$ cat src/rtl/uart_rx_word_pkg.sv
// Shared UART definitions: receiver FSM state encoding and the default bit period.
package uart_rx_word_pkg;

  typedef enum logic [1:0] {
    RX_IDLE  = 2'd0,
    RX_START = 2'd1,
    RX_DATA  = 2'd2,
    RX_STOP  = 2'd3
  } rx_state_e;

  // 9600 baud from a 100 MHz clock
  localparam int UART_M_DEFAULT = 10417;

endpackage

$ cat src/rtl/uart_rx_byte.sv
// UART byte receiver: line synchronizer, start/data/stop FSM and baud/bit down-counters.
// byte_ok / byte_err are combinational pulses in the stop-bit sample cycle.
module uart_rx_byte
  import uart_rx_word_pkg::*;
#(
  parameter int M = UART_M_DEFAULT
) (
  input  logic       clk,
  input  logic       reset,
  input  logic       serialin,
  input  logic       clear,
  output logic [7:0] byte_data,
  output logic       byte_ok,
  output logic       byte_err
);

  localparam int BW = $clog2(M);
  localparam logic [BW-1:0] HALF_LOAD = BW'(M / 2 - 1);
  localparam logic [BW-1:0] FULL_LOAD = BW'(M - 1);

  rx_state_e     state_q, state_d;
  logic [BW-1:0] baud_q, baud_d;
  logic [2:0]    bit_q, bit_d;
  logic [7:0]    shift_q, shift_d;
  logic [1:0]    sync_q, sync_d;
  logic          prev_q, prev_d;
  logic          line;

  assign line      = sync_q[1];
  assign sync_d    = {sync_q[0], serialin};
  assign prev_d    = line;
  assign byte_data = shift_q;

  always_ff @(posedge clk or negedge reset) begin
    if (!reset) begin
      state_q <= RX_IDLE;
      baud_q  <= '0;
      bit_q   <= '0;
      shift_q <= '0;
      sync_q  <= 2'b11;
      prev_q  <= 1'b1;
    end else begin
      state_q <= state_d;
      baud_q  <= baud_d;
      bit_q   <= bit_d;
      shift_q <= shift_d;
      sync_q  <= sync_d;
      prev_q  <= prev_d;
    end
  end

  // A falling edge needs prev_q high, so after a low stop bit the line must recover first
  always_comb begin
    state_d  = state_q;
    baud_d   = baud_q;
    bit_d    = bit_q;
    shift_d  = shift_q;
    byte_ok  = 1'b0;
    byte_err = 1'b0;
    if (clear) begin
      state_d = RX_IDLE;
      baud_d  = '0;
      bit_d   = '0;
      shift_d = '0;
    end else begin
      case (state_q)
        RX_IDLE: begin
          if (prev_q && !line) begin
            state_d = RX_START;
            baud_d  = HALF_LOAD;
          end
        end
        RX_START: begin
          if (baud_q == '0) begin
            if (!line) begin
              state_d = RX_DATA;
              baud_d  = FULL_LOAD;
              bit_d   = '0;
            end else begin
              state_d = RX_IDLE;
            end
          end else begin
            baud_d = baud_q - BW'(1);
          end
        end
        RX_DATA: begin
          if (baud_q == '0) begin
            shift_d = {line, shift_q[7:1]};
            baud_d  = FULL_LOAD;
            if (bit_q == 3'd7) begin
              state_d = RX_STOP;
              bit_d   = '0;
            end else begin
              bit_d = bit_q + 3'd1;
            end
          end else begin
            baud_d = baud_q - BW'(1);
          end
        end
        RX_STOP: begin
          if (baud_q == '0) begin
            state_d = RX_IDLE;
            if (line) byte_ok  = 1'b1;
            else      byte_err = 1'b1;
          end else begin
            baud_d = baud_q - BW'(1);
          end
        end
        default: state_d = RX_IDLE;
      endcase
    end
  end

endmodule

$ cat src/rtl/uart_rx_word.sv
// UART word receiver: assembles N/8 bytes (low byte first) into data_out with
// registered valid / frame_err pulses one cycle after the stop-bit sample.
module uart_rx_word
  import uart_rx_word_pkg::*;
#(
  parameter int N = 16,
  parameter int M = UART_M_DEFAULT
) (
  input  logic         clk,
  input  logic         reset,
  input  logic         serialin,
  input  logic         clear,
  output logic [N-1:0] data_out,
  output logic         valid,
  output logic         frame_err
);

  localparam int NB = N / 8;
  localparam int IW = (NB > 1) ? $clog2(NB) : 1;
  localparam logic [IW-1:0] LAST_IDX = IW'(NB - 1);

  logic [7:0]    byte_data;
  logic          byte_ok, byte_err;
  logic [IW-1:0] idx_q, idx_d;
  logic [N-1:0]  word_q, word_d;
  logic [N-1:0]  data_q, data_d;
  logic          valid_q, valid_d;
  logic          ferr_q, ferr_d;
  logic [N-1:0]  merged;

  uart_rx_byte #(.M(M)) u_rx_byte (
    .clk       (clk),
    .reset     (reset),
    .serialin  (serialin),
    .clear     (clear),
    .byte_data (byte_data),
    .byte_ok   (byte_ok),
    .byte_err  (byte_err)
  );

  always_ff @(posedge clk or negedge reset) begin
    if (!reset) begin
      idx_q   <= '0;
      word_q  <= '0;
      data_q  <= '0;
      valid_q <= 1'b0;
      ferr_q  <= 1'b0;
    end else begin
      idx_q   <= idx_d;
      word_q  <= word_d;
      data_q  <= data_d;
      valid_q <= valid_d;
      ferr_q  <= ferr_d;
    end
  end

  always_comb begin
    merged = word_q;
    for (int k = 0; k < NB; k++) begin
      if (idx_q == IW'(k)) merged[8*k +: 8] = byte_data;
    end
  end

  // Partial bytes live in word_q; data_out only changes on a completed word
  always_comb begin
    idx_d   = idx_q;
    word_d  = word_q;
    data_d  = data_q;
    valid_d = 1'b0;
    ferr_d  = 1'b0;
    if (clear) begin
      idx_d  = '0;
      word_d = '0;
    end else if (byte_err) begin
      ferr_d = 1'b1;
      idx_d  = '0;
      word_d = '0;
    end else if (byte_ok) begin
      if (idx_q == LAST_IDX) begin
        data_d  = merged;
        valid_d = 1'b1;
        idx_d   = '0;
        word_d  = '0;
      end else begin
        word_d = merged;
        idx_d  = idx_q + IW'(1);
      end
    end
  end

  assign data_out  = data_q;
  assign valid     = valid_q;
  assign frame_err = ferr_q;

endmodule
$ cat config.mk
export PLATFORM = ihp-sg13g2
export DESIGN_NAME = uart_rx_word
export DESIGN_NICKNAME = d
export VERILOG_FILES = /design/src/rtl/uart_rx_word_pkg.sv /design/src/rtl/uart_rx_byte.sv /design/src/rtl/uart_rx_word.sv
export SDC_FILE = /design/constraint.sdc
export NUM_CORES = 1
export LEC_CHECK = 0
export BUFFER_PORTS_ARGS = -buffer_cell sg13g2_buf_1
export CAP_MARGIN = 0
export CELL_PAD_IN_SITES_DETAIL_PLACEMENT = 1
export CELL_PAD_IN_SITES_GLOBAL_PLACEMENT = 2
export CORE_AREA = 25 25 136 139
export CTS_BUF_LIST = sg13g2_buf_2 sg13g2_buf_4 sg13g2_buf_8
export CTS_CLUSTER_SIZE = 6
export DETAILED_ROUTE_END_ITERATION = 12
export DIE_AREA = 0 0 161 164
export GPL_ROUTABILITY_DRIVEN = 0
export PLACE_DENSITY = 0.92
export REMOVE_ABC_BUFFERS = 1
export SLEW_MARGIN = 20
export SYNTH_ARGS = -nofsm -noshare
export SYNTH_HDL_FRONTEND = slang
export SYNTH_SLANG_ARGS = --single-unit
$ cat constraint.sdc
create_clock -name clk -period 1.85 [get_ports clk]
set_input_delay 0.37 -clock clk [delete_from_list [all_inputs] [get_ports clk]]
set_output_delay 0.37 -clock clk [all_outputs]
set_load 0.02 [all_outputs]
* Yosys cells after proc, flatten, opt, wreduce, memory -nomap -nowiden *
Cells that the tools add are included.

word-level totals
  memories kept = 0
  RAM bits = 0
  register bits after elaboration = 65
  bits in read-only memories = 0
  input port bits = 4
  output and inout port bits = 18
  latch bits = 0

cells by class
  shifts and indexed selects = 0
  reductions and logical operators = 13
  bitwise gates (word level) = 2
  add/sub/neg operators = 3
  magnitude comparators = 0
  divide/modulo/power cells = 0
  muxes and demuxes = 48
  eq/ne operators = 12
  multipliers = 0

operators by type and width
  operator                 count
  $mux W14                 6
  $mux W16                 4
  $pmux W14 S4             1
  $mux W8                  5
  $mux W1                  18
  $mux W3                  5
  $ne A3 B2 Y1 const B     5
  $logic_not A14 Y1        1
  $mux W2                  7
  $sub A14 B1 Y14 const B  1
  $pmux W2 S4              1
  $reduce_and A4 Y1        2
  $ne A3 B3 Y1 const B     2
  $pmux W3 S2              1
  $reduce_bool A3 Y1       2
  $reduce_and A5 Y1        1
  $eq A2 B2 Y1 const B     2
  $ne A4 B4 Y1 const B     1
  $reduce_bool A2 Y1       2
  $add A3 B1 Y3 const B    1
  $eq A3 B3 Y1 const B     1
  $reduce_and A3 Y1        1
  $eq A2 B1 Y1 const B     1
  $logic_not A2 Y1         1
  other kinds (5)          6

* Longest topological paths before layout *
  depth in word-level cells = 7
  depth in mapped cells = 8

* Modules after synthesis *
Synthesis repeated with hierarchy kept, for this count alone.

second synthesis, totals
  cells, all modules = 265
  area, all modules = 5004.0 um^2

by module, submodules not included
  module        area each (um^2)  cells an instance  times used  seq. area each (um^2)
  uart_rx_byte  2997.3            187                1           1469.7
  uart_rx_word  2006.7            78                 1           1322.7

* Least setup slack after synthesis *
Ideal clock, no wire load.

  path kind = flip-flop to flip-flop
  start point = reg u_rx_byte.baud_q[0]
  end point = reg data_q[10], in the netlist data_out[10]
  data required time = 1.731 ns
  cell stages (with the launch flop) = 9
  buffers on the path = 3
  slack = 0.472 ns
  arrival time = 1.260 ns
  setup time = 0.119 ns
  path through = dfrbpq_1 -> nor4_2 -> and3_1 -> buf_2 -> and3_2 -> nand3_1 -> buf_4 -> buf_8 -> mux2_1

on the way
  longest elaborated chain between the ends = 6
  elaborated cells on any way between the ends = 9

ends and longest elaborated chain
  what                                    RTL line             text
  start, declared                         uart_rx_byte.sv:22   logic [BW-1:0] baud_q, baud_d;
  start signal, assigned                  uart_rx_byte.sv:44   baud_q <= baud_d;
  $logic_not A14 Y1 (*)                   uart_rx_byte.sv:101  if (baud_q == '0) begin
  $mux W1                                 uart_rx_byte.sv:101
  $mux W1                                 uart_rx_byte.sv:66   case (state_q)
  $mux W1                                 uart_rx_byte.sv:60   if (clear) begin
  $not A1 Y1 (no source line)             -
  $reduce_and A4 Y1 (no source line) (*)  -
  end signal, assigned                    uart_rx_word.sv:51   data_q <= data_d;
  end, declared                           uart_rx_word.sv:26   logic [N-1:0] data_q, data_d;

Every way passes the cells marked *; elsewhere a longest branch is shown, timed or not.
A chain may end at the register's enable or synchronous reset.

* Final worst setup path *
  start point = reg u_rx_byte.baud_q[0]
  end point = reg u_rx_byte.baud_q[3]

on the way
  longest elaborated chain between the ends = 4
  elaborated cells on any way between the ends = 10

ends and longest elaborated chain
  what                                                  RTL line
  $sub A14 B1 Y14 or $logic_not A14 Y1 (tied branches)  -
  $mux W14 (on tied branches)                           uart_rx_byte.sv:101, uart_rx_byte.sv:87, uart_rx_byte.sv:74
  $pmux W14 S4                                          uart_rx_byte.sv:66
  $mux W14                                              uart_rx_byte.sv:60

Parallel ways exist; a longest one is shown, timed or not. The select of a mux whose other input is x is not followed.

==> reports/qor.csv <==
stage,metric,value,unit
status,run_status,"complete, but fails checks",
status,violations,fanout limit,
synthesis,synth_area,0.00495,mm2
setup_path,cp_slowest_stage_delay,310,ps
drt,wl_per_cell,28.2,um
placed_design,portBuffers,21,
setup_path,criticalPathCategory,register to register,
timing,fin_crit_sh,90.9,%
setup_path,critical_path.endpoint_type,register,
global_route,grt_overflow,0,
clock_tree,ctsResizeCount,0,
clock_tree,cts_root_buf,buf_4,
clock_tree,cts_setup_buffers,0,
run,drv_cap,0,
timing,skew,4.83,ps
drt,ant_nets,0,
power_and_ir_drop,power,2.95,mW
power_and_ir_drop,p_leak,400,nW
global_route,grt_pass1_vias,2393,
timing,hold_viol_final,0,
synthesis,syn_inst,278,
clock_tree,cts_max_level,4,
drt,dr.first_iter.drc_count,125,
global_route,grt_use_total,5.26,%
floorplan,ios,22,
timing,hold_slack,148,ps
drt,drc_errors,0,
layout,nets,335,
drt,vias,2155,
synthesis,netlist.area_leader.share,56.4,%
timing,drv_fanout,1,
timing,fin_crit,1680,ps
clock_tree,cts_made_buffers,17,
setup_path,crit_family,simple AND/OR/NAND/NOR gates,
setup_path,crit_top_cell,o21ai_1,
clock_tree,clk_path_buf_depth,2,
clock_tree,clkSinkCount,57,
layout,areaGrowthSynthToFinish,13.2,%
synthesis,yosys_warnings,1,
layout,nFillCells,824,
floorplan,die-area,0.0264,mm2
drt,wl,9460,um
global_route,grt_pass1_wl,15500,um
timing,rsz0062_at_grt,no,
setup_path,required,2060,ps
drt,firstDrtPassIters,4,
synthesis,syn_avg_cell_area,17.8,um2
setup_path,critPathBufInv,1,
timing,slew_headroom,84.6,%
layout,antenna_cells,0,
floorplan,core,0.0121,mm2
clock_tree,clk_latency,330,ps
floorplan,start_util,40.9,%
drt,vias_per_cell,6.41,
synthesis,synth-seq-area-share,56.4,%
timing,max_freq,595,MHz
timing,final-setup-viol-count,0,
hold_path,hp-class,input port to register,
setup_path,r2r-start,u_rx_byte.baud_q[0],
setup_path,arrival,1900,ps
synthesis,synthTopCellsByArea,"dfrbpq_1 56%, mux2_1 5.9%, nand2_1 5.9%, a21oi_1 4.6%, nand3_1 4.0%",
setup_path,startpoint,u_rx_byte.baud_q[0],
floorplan,die_w,161,um
synthesis,synth_cell_types,28,
placed_design,hpwl,7000,um
setup_path,critical_path.max_fanout,7,
power_and_ir_drop,ir_drop,4710,uV
layout,seqCellArea,0.00279,mm2
global_route,grt_antenna_before_repair,0,
floorplan,taps,0,
synthesis,ys_ff_latch,57,
power_and_ir_drop,power.density,527,mW/mm2
synthesis,yosys.area.top_type,dfrbpq_1,
timing,worstMarginPinSlew,386,ps
timing,fin_tns_setup,0,ps
floorplan,rows,29,
layout,multi_input_area,0.00197,mm2
setup_path,crit_slowest_cell,nor4_2,
clock_tree,holdBufCountCts,0,
setup_path,cp-start-kind,register,
clock_tree,clk_pin_slew_worst_paths,30,ps
clock_tree,cts_tree,built,
timing,drv_slew,0,
floorplan,die_y,164,um
setup_path,path_cells,"nor4_2, nand3_1, o21ai_1, buf_1, nand2b_1, o21ai_1",
layout,drive_gt1_share,6.85,%
global_route,grt_max_degree,17,
hold_path,timing.hold.worst.start,serialin,
## flip-flops by register name, summed over array words and instances, names as in the netlist
register	count
u_rx_byte.prev_q	1
frame_err	1
u_rx_byte.baud_q	14
u_rx_byte.state_q	2
u_rx_byte.bit_q	3
data_out	16
word_q	8
valid	1
u_rx_byte.sync_q	2
u_rx_byte.byte_data	8
idx_q	1
## cell usage after synthesis
library cell / instances
or3_1: 1
buf_2: 1
nand2_1: 40
nor4_2: 4
buf_8: 1
o21ai_1: 19
and3_1: 3
a221oi_1: 3
buf_4: 2
nand3_1: 22
inv_1: 8
a21o_1: 8
a22oi_1: 2
nor3_1: 8
nor2_1: 20
nand4_1: 4
nand3b_1: 2
a21oi_1: 25
and4_1: 1
and2_1: 3
or2_1: 3
nor4_1: 2
mux2_1: 16
buf_1: 11
dfrbpq_1: 57
nor2b_1: 6
nand2b_1: 5
and3_2: 1
## path summary, 6_finish.rpt
path,end,depth (start not counted),slack [ps]
min,u_rx_byte.sync_q[0],2,150
max in group asynchronous,data_out[15],3,1000
min in group asynchronous,u_rx_byte.baud_q[3],1,420
min reg2reg,u_rx_byte.sync_q[1],0,200
max,u_rx_byte.baud_q[3],6,170
max reg2reg,u_rx_byte.baud_q[3],6,170
## where the power goes
group | internal [mW] | switching [mW] | total (mW)
logic | 0.0638 | 0.124 | 0.188
clock network | 0.661 | 0.368 | 1.03
registers | 1.71 | 0.0263 | 1.73
total | 2.43 | 0.518 | 2.95
## through the flow
stage          worst slack [ps]  cell area (um2)  instances  utilization (%)
2_1_floorplan              25.7             4810        263                -
3_3_place_gp                253             5170        312             42.7
3_5_place_dp                220             5170        312             42.7
4_1_cts                     215             5600        336             46.3
5_1_grt                    36.2             5600        336             46.3
6_report                    168             5600        336             46.3
## per-layer routing
layer,vias to the layer above,wire length [um],global-route usage [%]
Metal1,1125,-,-
Metal2,1024,5290,13.4
Metal3,6,4140,8.22
Metal4,0,25,0
Metal5,-,0,0
## layout make-up
class,instances,area share (%)
Clock buffer,17,6.99
Clock inverter,7,0.680
Inverter,8,0.777
Multi-Input combinational cell,198,35.2
Sequential cell,57,49.8
Timing Repair Buffer,49,6.48
## cell families (layout without fill, tap and decap cells)
family	Yosys count	after routing	synth area share, %
flops	57	57	56.4
buf+inv	23	81	3.74
simple gates	125	125	22.6
compound gates	57	57	11.4
mux	16	16	5.86
## placed cells by master (no fill, tap or decap), types with 8 or more instances in the layout
| master | synthesis | final |
|---|---|---|
| a21o_1 | 8 | 8 |
| nor3_1 | 8 | 8 |
| o21ai_1 | 19 | 19 |
| buf_8 | 1 | 16 |
| mux2_1 | 16 | 16 |
| buf_1 | 11 | 48 |
| a21oi_1 | 25 | 25 |
| inv_1 | 8 | 15 |
| nand2_1 | 40 | 40 |
| nand3_1 | 22 | 22 |
| dfrbpq_1 | 57 | 57 |
| nor2_1 | 20 | 20 |
No activity file was read; power rests on OpenSTA's default activity.
